File: config.mk
export PLATFORM = ihp-sg13g2
export DESIGN_NAME = instr_sequencer
export DESIGN_NICKNAME = d
export VERILOG_FILES = /design/src/rtl/proc_pkg.sv /design/src/rtl/instr_fifo.sv /design/src/rtl/instr_sequencer.sv
export SDC_FILE = /design/constraint.sdc
export NUM_CORES = 1
export LEC_CHECK = 0
export ABC_CLOCK_PERIOD_IN_PS = 1500
export BUFFER_PORTS_ARGS = -buffer_cell sg13g2_buf_2
export CAP_MARGIN = 20
export CORE_MARGIN = 20
export CORE_UTILIZATION = 50
export DETAILED_ROUTE_END_ITERATION = 10
export GPL_ROUTABILITY_DRIVEN = 0
export MAX_ROUTING_LAYER = Metal4
export PLACE_DENSITY = 0.84
export SLEW_MARGIN = 30
export SYNTH_ARGS = -nofsm -noshare
export SYNTH_HDL_FRONTEND = slang
export SYNTH_SLANG_ARGS = --single-unit
File: constraint.sdc
create_clock -name clock -period 1.5 [get_ports clock]
set_input_delay 0.225 -clock clock [delete_from_list [all_inputs] [get_ports clock]]
set_output_delay 0.225 -clock clock [all_outputs]
set_load 0.03 [all_outputs]
File: src/rtl/proc_pkg.sv
// Shared instruction-word field positions, opcode/phase constants and the opcode
// legality check used by the instruction sequencer.
package proc_pkg;

    localparam int OPC_MSB = 8;
    localparam int OPC_LSB = 6;
    localparam int RA_MSB  = 5;
    localparam int RA_LSB  = 3;
    localparam int RB_MSB  = 2;
    localparam int RB_LSB  = 0;

    localparam logic [2:0] OP_000 = 3'b000;
    localparam logic [2:0] OP_001 = 3'b001;
    localparam logic [2:0] OP_010 = 3'b010;
    localparam logic [2:0] OP_011 = 3'b011;
    localparam logic [2:0] OP_100 = 3'b100;
    localparam logic [2:0] OP_101 = 3'b101;
    localparam logic [2:0] OP_110 = 3'b110;
    localparam logic [2:0] OP_111 = 3'b111;

    localparam logic [1:0] PH_DECODE = 2'b00;
    localparam logic [1:0] PH_RA     = 2'b01;
    localparam logic [1:0] PH_RB     = 2'b10;
    localparam logic [1:0] PH_WB     = 2'b11;

    typedef enum logic {
        ST_IDLE  = 1'b0,
        ST_ISSUE = 1'b1
    } seq_state_e;

    function automatic logic opc_legal(input logic [2:0] opc);
        case (opc)
            OP_011, OP_110: return 1'b0;
            default:        return 1'b1;
        endcase
    endfunction

endpackage

File: src/rtl/instr_fifo.sv
// Prefetch FIFO for instruction words: head is visible combinationally on rdata,
// synchronous flush, asynchronous reset of pointers and occupancy.
module instr_fifo #(
    parameter int DATA_W     = 16,
    parameter int FIFO_DEPTH = 4,
    parameter int LVL_W      = $clog2(FIFO_DEPTH) + 1
) (
    input  logic              clock,
    input  logic              reset,
    input  logic              push,
    input  logic              pop,
    input  logic              flush,
    input  logic [DATA_W-1:0] wdata,
    output logic [DATA_W-1:0] rdata,
    output logic              full,
    output logic              empty,
    output logic [LVL_W-1:0]  level
);

    localparam int PTR_W = $clog2(FIFO_DEPTH);

    logic [DATA_W-1:0] mem_reg [FIFO_DEPTH];
    logic [PTR_W-1:0]  wr_ptr_reg;
    logic [PTR_W-1:0]  rd_ptr_reg;
    logic [LVL_W-1:0]  level_reg;
    logic              do_push;
    logic              do_pop;

    assign full    = (level_reg == LVL_W'(FIFO_DEPTH));
    assign empty   = (level_reg == '0);
    assign do_push = push & ~full & ~flush;
    assign do_pop  = pop & ~empty & ~flush;
    assign rdata   = mem_reg[rd_ptr_reg];
    assign level   = level_reg;

    // Power-of-two depth lets the pointers wrap by plain overflow.
    always_ff @(posedge clock or posedge reset) begin
        if (reset) begin
            wr_ptr_reg <= '0;
            rd_ptr_reg <= '0;
            level_reg  <= '0;
        end else if (flush) begin
            wr_ptr_reg <= '0;
            rd_ptr_reg <= '0;
            level_reg  <= '0;
        end else begin
            if (do_push)
                wr_ptr_reg <= wr_ptr_reg + PTR_W'(1);
            if (do_pop)
                rd_ptr_reg <= rd_ptr_reg + PTR_W'(1);
            case ({do_push, do_pop})
                2'b10:   level_reg <= level_reg + LVL_W'(1);
                2'b01:   level_reg <= level_reg - LVL_W'(1);
                default: level_reg <= level_reg;
            endcase
        end
    end

    always_ff @(posedge clock) begin
        if (do_push)
            mem_reg[wr_ptr_reg] <= wdata;
    end

endmodule

File: src/rtl/instr_sequencer.sv
// Instruction producer: buffers words in a prefetch FIFO and issues each legal one
// through four counter phases. Optional SEQ_STEP_EN adds a step input gating phase advance.
module instr_sequencer
    import proc_pkg::*;
#(
    parameter int DATA_W     = 16,
    parameter int FIFO_DEPTH = 4,
    parameter int LVL_W      = $clog2(FIFO_DEPTH) + 1
) (
    input  logic              clock,
    input  logic              reset,
    input  logic [DATA_W-1:0] in_data,
    input  logic              in_valid,
    output logic              in_ready,
    input  logic              clear,
    output logic [DATA_W-1:0] inn,
    output logic [1:0]        counter,
    output logic              busy,
    output logic              instr_done,
    output logic              illegal,
`ifdef SEQ_STEP_EN
    output logic [LVL_W-1:0]  fifo_level,
    input  logic              step
`else
    output logic [LVL_W-1:0]  fifo_level
`endif
);

    seq_state_e        state_reg, state_next;
    logic [1:0]        counter_reg, counter_next;
    logic [DATA_W-1:0] inn_reg, inn_next;
    logic [DATA_W-1:0] head;
    logic              head_legal;
    logic              fifo_full;
    logic              fifo_empty;
    logic              fifo_pop;
    logic              advance;

`ifdef SEQ_STEP_EN
    assign advance = step;
`else
    assign advance = 1'b1;
`endif

    assign in_ready   = ~fifo_full & ~clear;
    assign head_legal = opc_legal(head[OPC_MSB:OPC_LSB]);
    assign inn        = inn_reg;
    assign counter    = counter_reg;

    instr_fifo #(
        .DATA_W     (DATA_W),
        .FIFO_DEPTH (FIFO_DEPTH),
        .LVL_W      (LVL_W)
    ) u_fifo (
        .clock (clock),
        .reset (reset),
        .push  (in_valid & in_ready),
        .pop   (fifo_pop),
        .flush (clear),
        .wdata (in_data),
        .rdata (head),
        .full  (fifo_full),
        .empty (fifo_empty),
        .level (fifo_level)
    );

    always_ff @(posedge clock or posedge reset) begin
        if (reset) begin
            state_reg   <= ST_IDLE;
            counter_reg <= PH_DECODE;
            inn_reg     <= '0;
        end else begin
            state_reg   <= state_next;
            counter_reg <= counter_next;
            inn_reg     <= inn_next;
        end
    end

    always_comb begin
        state_next   = state_reg;
        counter_next = counter_reg;
        inn_next     = inn_reg;
        fifo_pop     = 1'b0;
        illegal      = 1'b0;
        busy         = (state_reg == ST_ISSUE);
        instr_done   = (state_reg == ST_ISSUE) && (counter_reg == PH_WB) && advance;

        // clear overrides everything; inn is deliberately held across it.
        if (clear) begin
            state_next   = ST_IDLE;
            counter_next = PH_DECODE;
        end else begin
            case (state_reg)
                ST_IDLE: begin
                    if (!fifo_empty) begin
                        fifo_pop = 1'b1;
                        if (head_legal) begin
                            inn_next     = head;
                            state_next   = ST_ISSUE;
                            counter_next = PH_DECODE;
                        end else begin
                            illegal = 1'b1;
                        end
                    end
                end
                ST_ISSUE: begin
                    if (advance) begin
                        if (counter_reg != PH_WB) begin
                            counter_next = counter_reg + 2'd1;
                        end else begin
                            counter_next = PH_DECODE;
                            // An illegal head is left for IDLE to drop.
                            if (!fifo_empty && head_legal) begin
                                fifo_pop = 1'b1;
                                inn_next = head;
                            end else begin
                                state_next = ST_IDLE;
                            end
                        end
                    end
                end
                default: begin
                    state_next   = ST_IDLE;
                    counter_next = PH_DECODE;
                end
            endcase
        end
    end

endmodule

==> results.toml, run 1 <==
[critical_path]
slowest_stage = "mux4_1"
reg2reg_slack_ps = 30
end_kind = "output port"
path_cells = "mux4_1 > xnor2_1 > buf_1 > nand2b_1 > buf_2 > nor4_2 > buf_4"
reg2reg_depth = 8
critical_path.startpoint = "u_fifo.rd_ptr_reg[0]"
rr_startpoint = "u_fifo.rd_ptr_reg[0]"
crit_path_max_incr_delay_ps = 250
critPathKind = "flip-flop to output port"
cp.arrival_ps = 1490
r2r_end = "inn[3]"
required_ps = 1270
worstSetupEndpoint = "illegal"
cp-start-kind = "flip-flop"
crit_fanout = 4

[power]
p_sw_share_pct = 19.70
switching_power_mw = 1.371
seq_power_share_pct = 61.8
vdd_drop_max_mv = 7.731
power.internal_mw = 5.589
p_total_mw = 6.960
combPwrFrac_pct = 18.2
power_density_mw_per_mm2 = 784.3
power_leakage_nw = 399.2
clockPowerShare_pct = 20.0

[logic_synthesis]
yosysWarnings = 1
synth_cells = 284
ys.flop_type = "dfrbpq_1"
ys_seq_elements = 90
synth_top_area_cell = "dfrbpq_1"
yosysTopAreaCellShare_pct = 58.55
synth.top_cells.by_area = "dfrbpq_1 59%, mux2_1 20%, mux4_1 8.1%, nor2_1 1.3%, buf_16 1.2%"
synth_seq_area_share_pct = 58.55
synth.most_common_cell = "dfrbpq_1"
synth_area_per_cell_um2 = 26.51
syn_area_mm2 = 0.007530
synthTopCellsByCount = "90 x dfrbpq_1, 85 x mux2_1, 16 x mux4_1"
synth.distinct_cells = 31

[layout]
drive_gt1_share_pct = 18.01
nFillCells = 687
n_antenna_cell = 0
final_area_mm2 = 0.008874
largest_reg_flops = 64
area_growth_pct = 17.86
final_nets = 449

[clocking]
clk_pin_slew_ps = 40
cts_buffers = 17
root_buffer = "buf_4"
clk_path_buf_depth = 2
cts_tree = "done"
cts_sinks = 90
htreeDepth = 4
clock_latency_ps = 340

[floorplan]
rows = 31
die-area_mm2 = 0.02648
nWellTaps = 0
die_w_um = 162.7
core_area_mm2 = 0.01434
start_util_pct = 52.50
io_pins = 45
die_h_um = 162.7

[outcome]
outcome = "complete, but fails checks"
violations = "max-fanout violations, negative setup slack"

[sta]
final.period_utilization_pct = 114.2
fmax_ghz = 0.5836
report.final.hold_viol_count = 0
rsz0062_at_grt = "yes"
drv_slew = 0
fin_skew_ps = 5.748
fin_tns_setup_ps = -213.5
relSlewSlack_pct = 85.01
fin_crit_ps = 1713
holdWs_ps = 99.18
drv_fanout = 1
worst_slack_ps = -213.5
finalSetupViolCount = 1
worst_pin_slew_ps = 375.9

[detailed_routing]
drt-metal2-wl_um = 6518
viasPerCell = 5.792
wl_per_cell_um = 26.97
wl_um = 11680
metal3_length_um = 5076
via_count = 2508
wl_metal4_um = 84
drc = 0
dr.pass1.iters = 4
final_antenna_net_count = 0
drt_iter0_drc = 80

[global_routing]
grt_pass1_vias = 2797
grt_usage_pct = 8.767
grt-ovfl-total = 0
grt_pass1_wl_um = 18550
grt_max_degree = 17
antenna_found_initial = 0

[placement]
dpl_cell_area_mm2 = 0.008350
hpwl_um = 8683
io_buffers = 44

[flow_run]
cap_violations = 0

[hold_path]
hold_path.class = "input port to flip-flop"
-- routing by layer --
layer   vias up  GRT usage, %  share of wire (%)
Metal1     1346             -                  -
Metal2     1130         15.94                 56
Metal3       32         9.989                 43
Metal4        0             0               0.72
Metal5        -             -                  0
-- worst max-delay path: cells and delay by family (launching register included) --
| family | cells | cell delay, ps |
|---|---|---|
| buf+inv | 3 | 330 |
| flops | 1 | 220 |
| simple gates | 2 | 220 |
| xor+xnor | 1 | 130 |
| mux | 1 | 250 |
-- logic make-up (layout without fill, tap and decap cells) --
kind of cell    count (synthesis)  count (layout)  share of synthesized area [%]
buf+inv                        22             108                          3.952
other cells                     1              64                        0.09639
compound gates                 14              14                          1.975
flops                          90              90                          58.55
simple gates                   53              53                          6.265
mux                           101             101                          28.58
xor+xnor                        3               3                         0.5783
-- worst min-delay path by stage --
stage	startpoint	to	slack, ps	cells after the start
final	in_data[12]	u_fifo.mem_reg[2][12]	100	2
after global routing	in_data[14]	u_fifo.mem_reg[2][14]	70	2
after CTS	in_data[12]	u_fifo.mem_reg[2][12]	90	2
after detailed placement	u_fifo.mem_reg[1][3]	u_fifo.mem_reg[1][3]	310	1
after global placement	u_fifo.mem_reg[3][11]	u_fifo.mem_reg[3][11]	310	1
after floorplan	u_fifo.mem_reg[1][0]	u_fifo.mem_reg[1][0]	300	1
-- layout make-up --
| type | count | area (um2) | area share [%] |
|---|---|---|---|
| flip-flops and latches | 90 | 4411 | 49.70 |
| tie cells | 64 | 464.5 | 5.234 |
| inverters | 4 | 21.77 | 0.2453 |
| multi-input cells | 171 | 2827 | 31.85 |
| clock inverters | 6 | 32.66 | 0.3680 |
| repair buffers | 81 | 725.8 | 8.178 |
| clock buffers | 17 | 391.9 | 4.416 |
-- stage by stage --
step	util, %	setup WS [ps]	instances
floorplan	-	115.3	347
global placement	58.22	63.77	401
detailed placement	58.22	35.64	401
CTS	61.75	-145.5	435
global route	61.87	-296.3	433
finish	61.87	-213.5	433
-- layout by cell type, fill, tap and decap left out --
cell and instances:
buf_2 51, buf_4 5, or2_1 2, nand2_1 8, dfrbpq_1 89, nor4_2 2, a21oi_1 7, nand3b_1 1
and3_1 1, tiehi 64, dfrbpq_2 1, and2_1 4, nor3_1 6, nor2b_1 3, mux2_1 85, buf_8 17
xor2_1 2, nor2_2 1, a21o_1 1, inv_1 10, and3_2 1, o21ai_1 2, mux4_1 16, xnor2_1 1
or3_1 1, a22oi_1 1, nor2_1 14, nand3_1 2, nand2b_1 7, a221oi_1 3, buf_1 25
-- power by group through the flow --
stage / clock (mW) / combinational, mW / sequential [mW]
2_1_floorplan: 0 / 0.751 / 4.45
3_3_place_gp: 0 / 1.19 / 4.33
3_5_place_dp: 0 / 1.22 / 4.34
4_1_cts: 1.42 / 1.28 / 4.31
5_1_grt: 1.50 / 1.37 / 4.36
6_report: 1.39 / 1.27 / 4.30
-- repair_timing --
item / in CTS / in global routing
pin swaps: 3 / 6
hold buffers: 0 / 0
endpoints found under the hold margin: 0 / 0
setup buffers: 11 / 5
gates resized for setup: 1 / 8
setup endpoints to repair: 1 / 20
Note: power is estimated with default switching activity, not from simulation.
==> run 2: changes to the inputs <==
--- a/config.mk
+++ b/config.mk
@@ -8,6 +8,7 @@
 export ABC_CLOCK_PERIOD_IN_PS = 1500
 export BUFFER_PORTS_ARGS = -buffer_cell sg13g2_buf_2
 export CAP_MARGIN = 20
+export CORE_ASPECT_RATIO = 1.2
 export CORE_MARGIN = 20
 export CORE_UTILIZATION = 50
 export DETAILED_ROUTE_END_ITERATION = 10
==> results.toml, run 2 (synthesized netlist as in run 1, its figures left out) <==
[layout]
largest_reg_flops = 64
final_common_cell = "dfrbpq_1"
n_antenna_cell = 0
area_growth_pct = 20.17
mostFrequentLayoutCells = "89 x dfrbpq_1, 85 x mux2_1, 64 x tiehi"
drive_gt1_share_pct = 15.65
multiInputGateArea_mm2 = 0.002832
final_area_mm2 = 0.009048
nFillCells = 659
fin_util_pct = 62.95
fin_cells = 460
final_nets = 476
regArea_mm2 = 0.004411

[placement]
pre_cts_slack_ps = 26.20
placedCellCount = 406
io_buffers = 44
dpl_cell_area_mm2 = 0.008375
hpwl_um = 9308

[floorplan]
io_pins = 45
die-area_mm2 = 0.02652
start_util_pct = 52.39
core_area_mm2 = 0.01437
rows = 34
nWellTaps = 0
die_w_um = 152.0
die_h_um = 174.4

[clocking]
htreeDepth = 4
root_buffer = "buf_4"
clock_latency_ps = 330
cts_buffers = 17
cts_sinks = 90
clk_path_buf_depth = 2
cts_tree = "done"
clk_pin_slew_ps = 30

[power]
combPwrFrac_pct = 19.4
seq_power_share_pct = 60.9
power.internal_mw = 5.652
switching_power_mw = 1.438
power_leakage_nw = 395.2
power_density_mw_per_mm2 = 783.6
p_sw_share_pct = 20.28
clockPowerShare_pct = 19.7
vdd_drop_max_mv = 13.75

[detailed_routing]
wl_per_cell_um = 27.49
final_antenna_net_count = 0
via_count = 2680
drc = 0
wl_um = 12640
drt_iter0_drc = 137
viasPerCell = 5.826
dr.pass1.iters = 4

[critical_path]
required_ps = 1710
cp-start-kind = "flip-flop"
cp.arrival_ps = 1970
reg2reg_slack_ps = -260
rr_startpoint = "u_fifo.rd_ptr_reg[0]"
crit_fanout = 4
r2r_end = "inn[6]"
end_kind = "flip-flop"
critPathKind = "flip-flop to flip-flop"
reg2reg_depth = 17

[sta]
final.period_utilization_pct = 117.4
fin_crit_ps = 1760
fmax_ghz = 0.5681
drv_slew = 0
fin_skew_ps = 4.052
drv_fanout = 1
worst_slack_ps = -260.3
worst_pin_slew_ps = 435.5
report.final.hold_viol_count = 0
finalSetupViolCount = 5
rsz0062_at_grt = "yes"
relSlewSlack_pct = 82.63

[global_routing]
grt_max_degree = 17
grt_pass1_vias = 2753
antenna_found_initial = 0
grt-ovfl-total = 0
grt_usage_pct = 8.823
grt_pass1_wl_um = 18780

[hold_path]
holdPathStages = 2
min_to = "u_fifo.mem_reg[3][9]"
hp-start = "in_data[9]"
hold_path.class = "input port to flip-flop"

[outcome]
violations = "max-fanout violations, negative setup slack"
outcome = "complete, but fails checks"

[flow_run]
cap_violations = 0
[run 2: cell types whose count changed in the layout (fill, tap and decap cells not counted)]
cell / previous run / this run
and3_2: 1 / 0
and3_1: 1 / 2
buf_1: 25 / 58
buf_2: 51 / 48
buf_4: 5 / 2
nand2b_2: 0 / 1
nand2b_1: 7 / 6
[run 2: power groups by stage]
stage	clock, mW	combinational [mW]	sequential [mW]
floorplan	0	0.751	4.45
global placement	0	1.18	4.33
detailed placement	0	1.22	4.35
CTS	1.42	1.25	4.32
global route	1.50	1.47	4.37
finish	1.40	1.38	4.32
[run 2: what timing repair did]
| action | 4_1_cts | 5_1_grt |
|---|---|---|
| gates resized for setup | 2 | 3 |
| setup buffers | 5 | 26 |
| pin swaps | 1 | 3 |
| endpoints found under the setup margin | 1 | 7 |
| hold buffers | 0 | 0 |
| gates cloned | 0 | 0 |
[run 2: how the worst max path moves through the flow]
stage / startpoint / slack, ps / cells past startpoint / endpoint
final: u_fifo.rd_ptr_reg[0] / -260 / 17 / inn[6]
after global routing: u_fifo.rd_ptr_reg[0] / -380 / 17 / inn[6]
after CTS: u_fifo.rd_ptr_reg[0] / -170 / 6 / illegal
after detailed placement: u_fifo.rd_ptr_reg[0] / 30 / 4 / inn[4]
after global placement: u_fifo.rd_ptr_reg[0] / 80 / 4 / inn[0]
after floorplan: u_fifo.level[0] / 120 / 7 / u_fifo.mem_reg[0][10]
[run 2: layer usage]
| metal | up-vias | global-route usage [%] | wire length, um |
|---|---|---|---|
| Metal3 | 57 | 9.397 | 5051 |
| Metal1 | 1403 | - | - |
| Metal5 | - | - | 0 |
| Metal2 | 1220 | 16.89 | 7351 |
| Metal4 | 0 | 0 | 242 |
[run 2: critical path, stage by stage (launching register included)]
cell and delay (ps):
dfrbpq_2 220, mux4_1 270, buf_1 90, buf_1 80, buf_1 60, buf_1 60
buf_1 60, buf_1 60, buf_1 60, buf_1 60, buf_1 70, buf_1 70
buf_1 60, buf_1 60, buf_1 60, buf_1 60, buf_1 80, mux2_1 140
[run 2: area by class of cell]
type | count | share of cell area [%]
Clock inverter | 6 | 0.3609
Sequential cell | 90 | 48.75
Inverter | 4 | 0.2406
Multi-Input combinational cell | 171 | 31.30
Timing Repair Buffer | 108 | 9.886
Clock buffer | 17 | 4.331
Tie cell | 64 | 5.133
[run 2: per-stage QoR]
step           TNS [ps]  total power, mW  hold slack (ps)
3_3_place_gp          0            5.510            308.3
2_1_floorplan         0            5.206            298.6
4_1_cts          -168.2            6.989            88.85
5_1_grt           -1364            7.345            72.26
3_5_place_dp          0            5.568            309.6
6_report         -839.2            7.091            101.9
==> run 3: changes to the inputs <==
--- a/config.mk
+++ b/config.mk
@@ -5,7 +5,7 @@
 export SDC_FILE = /design/constraint.sdc
 export NUM_CORES = 1
 export LEC_CHECK = 0
-export ABC_CLOCK_PERIOD_IN_PS = 1500
+export ABC_CLOCK_PERIOD_IN_PS = 1990
 export BUFFER_PORTS_ARGS = -buffer_cell sg13g2_buf_2
 export CAP_MARGIN = 20
 export CORE_ASPECT_RATIO = 1.2
@@ -15,7 +15,8 @@
 export GPL_ROUTABILITY_DRIVEN = 0
 export MAX_ROUTING_LAYER = Metal4
 export PLACE_DENSITY = 0.84
-export SLEW_MARGIN = 30
+export SKIP_LAST_GASP = 1
+export SLEW_MARGIN = 0
 export SYNTH_ARGS = -nofsm -noshare
 export SYNTH_HDL_FRONTEND = slang
 export SYNTH_SLANG_ARGS = --single-unit
==> constraint.sdc (replaced) <==
create_clock -name clock -period 1.99 [get_ports clock]
set_input_delay 0.2985 -clock clock [delete_from_list [all_inputs] [get_ports clock]]
set_output_delay 0.2985 -clock clock [all_outputs]
set_load 0.03 [all_outputs]
==> results.toml, run 3 (synthesized netlist as in run 1, its figures left out) <==
[outcome]
outcome = "complete, but fails checks"
violations = "max-fanout violations"

[sta]
drv_fanout = 1
fmax_ghz = 0.5402
relSlewSlack_pct = 82.02
final.period_utilization_pct = 93.02
holdWs_ps = 151.7
finalSetupViolCount = 0
report.final.hold_viol_count = 0
fin_skew_ps = 4.805
worst_slack_ps = 139.0
rsz0062_at_grt = "no"
fin_tns_setup_ps = 0
worst_pin_slew_ps = 450.9
fin_crit_ps = 1851
drv_slew = 0

[critical_path]
crit_path_max_incr_delay_ps = 270
required_ps = 1690
cp_common_cell = "buf_2"
reg2reg_slack_ps = 500
rr_startpoint = "u_fifo.rd_ptr_reg[0]"
path_cells = "mux4_1 > xnor2_1 > nand2b_2 > buf_2 > nor4_1 > buf_2"
cp-start-kind = "flip-flop"
critPathKind = "flip-flop to output port"
critPathTopFamily = "simple AND/OR/NAND/NOR gates"
reg2reg_depth = 6
r2r_end = "inn[5]"
crit_fanout = 6
slowest_stage = "mux4_1"
cp.arrival_ps = 1550
cp_num_buf_inv = 2
end_kind = "output port"

[clocking]
htreeDepth = 4
cts_tree = "done"
cts_buffers = 17
clk_path_buf_depth = 2
cts_hold_buf = 0
clock_latency_ps = 340
root_buffer = "buf_4"
clk_pin_slew_ps = 40
cts_sinks = 90

[detailed_routing]
dr.pass1.iters = 4
final_antenna_net_count = 0
drt_iter0_drc = 148
viasPerCell = 5.860
wl_um = 11740
wl_per_cell_um = 27.94
drc = 0
via_count = 2461

[power]
power_leakage_nw = 408.6
vdd_drop_max_mv = 3.529
p_total_mw = 5.216
power_density_mw_per_mm2 = 596.4

[layout]
drive_gt1_share_pct = 16.67
largest_reg_flops = 64
fin_cells = 420
area_growth_pct = 16.14
mostFrequentLayoutCells = "89 x dfrbpq_1, 85 x mux2_1, 64 x tiehi"
n_antenna_cell = 0
final_common_cell = "dfrbpq_1"
final_nets = 436

[placement]
placedCellCount = 397
hpwl_um = 8893
io_buffers = 44
pre_cts_slack_ps = 364.6

[floorplan]
die_w_um = 152.0
die_h_um = 174.4
core_area_mm2 = 0.01437
start_util_pct = 52.39
die-area_mm2 = 0.02652
io_pins = 45
rows = 34
nWellTaps = 0

[global_routing]
grt_max_degree = 17
antenna_found_initial = 0
grt_pass1_wl_um = 18600
grt_usage_pct = 8.813
grt-ovfl-total = 0
grt_pass1_vias = 2698

[hold_path]
min_to = "u_fifo.wr_ptr_reg[0]"
holdPathStages = 2
hp-start = "clear"
hold_path.class = "input port to flip-flop"

[flow_run]
cap_violations = 0
-- run 3: cell types whose count changed in the layout (fill, tap and decap cells not counted), sizes merged --
cell | previous run | this run
buf | 125 | 85
-- run 3: worst reg2reg max path, stage by stage (launching register included) --
cell and delay, ps:
dfrbpq_2 240, mux4_1 260, xnor2_1 120, nand2b_2 140, and3_1 290, buf_8 160, mux2_1 160
-- run 3: final cells by class --
| type | instances | area [um2] |
|---|---|---|
| Multi-Input combinational cell | 171 | 2821 |
| Sequential cell | 90 | 4411 |
| Fill cell | 693 | 5628 |
| Clock buffer | 17 | 391.9 |
| Inverter | 4 | 21.77 |
| Tie cell | 64 | 464.5 |
| Timing Repair Buffer | 68 | 602.4 |
| Clock inverter | 6 | 32.66 |
-- run 3: how the worst max path moves through the flow --
stage | from | end | depth (start not counted)
after global routing | u_fifo.rd_ptr_reg[0] | illegal | 6
after detailed placement | u_fifo.rd_ptr_reg[0] | illegal | 6
after CTS | u_fifo.rd_ptr_reg[0] | illegal | 6
after floorplan | u_fifo.rd_ptr_reg[0] | illegal | 6
after global placement | clear | u_fifo.mem_reg[1][4] | 7
final | u_fifo.rd_ptr_reg[0] | illegal | 6
-- run 3: power breakdown --
part	internal, mW	switching [mW]	total [mW]
Sequential	3.07	0.178	3.25
Combinational	0.498	0.409	0.908
Clock	0.615	0.445	1.06
Total	4.18	1.03	5.22
-- run 3: repair_timing --
action	CTS	global route
resized for setup	1	2
cloned	0	0
endpoints found under the setup margin	1	1
setup buffers	0	0
-- run 3: metrics by stage --
step | util, % | area [um2]
after global routing | 60.84 | 8745
after global placement | 57.83 | 8312
after detailed placement | 57.83 | 8312
after CTS | 60.79 | 8738
after floorplan | - | 7987
final | 60.84 | 8745
-- run 3: layer usage --
metal,global-route usage (%),vias up,wire [um]
Metal5,-,-,0
Metal4,0,0,191
Metal3,9.514,45,4776
Metal2,16.70,1092,6767
Metal1,-,1324,-
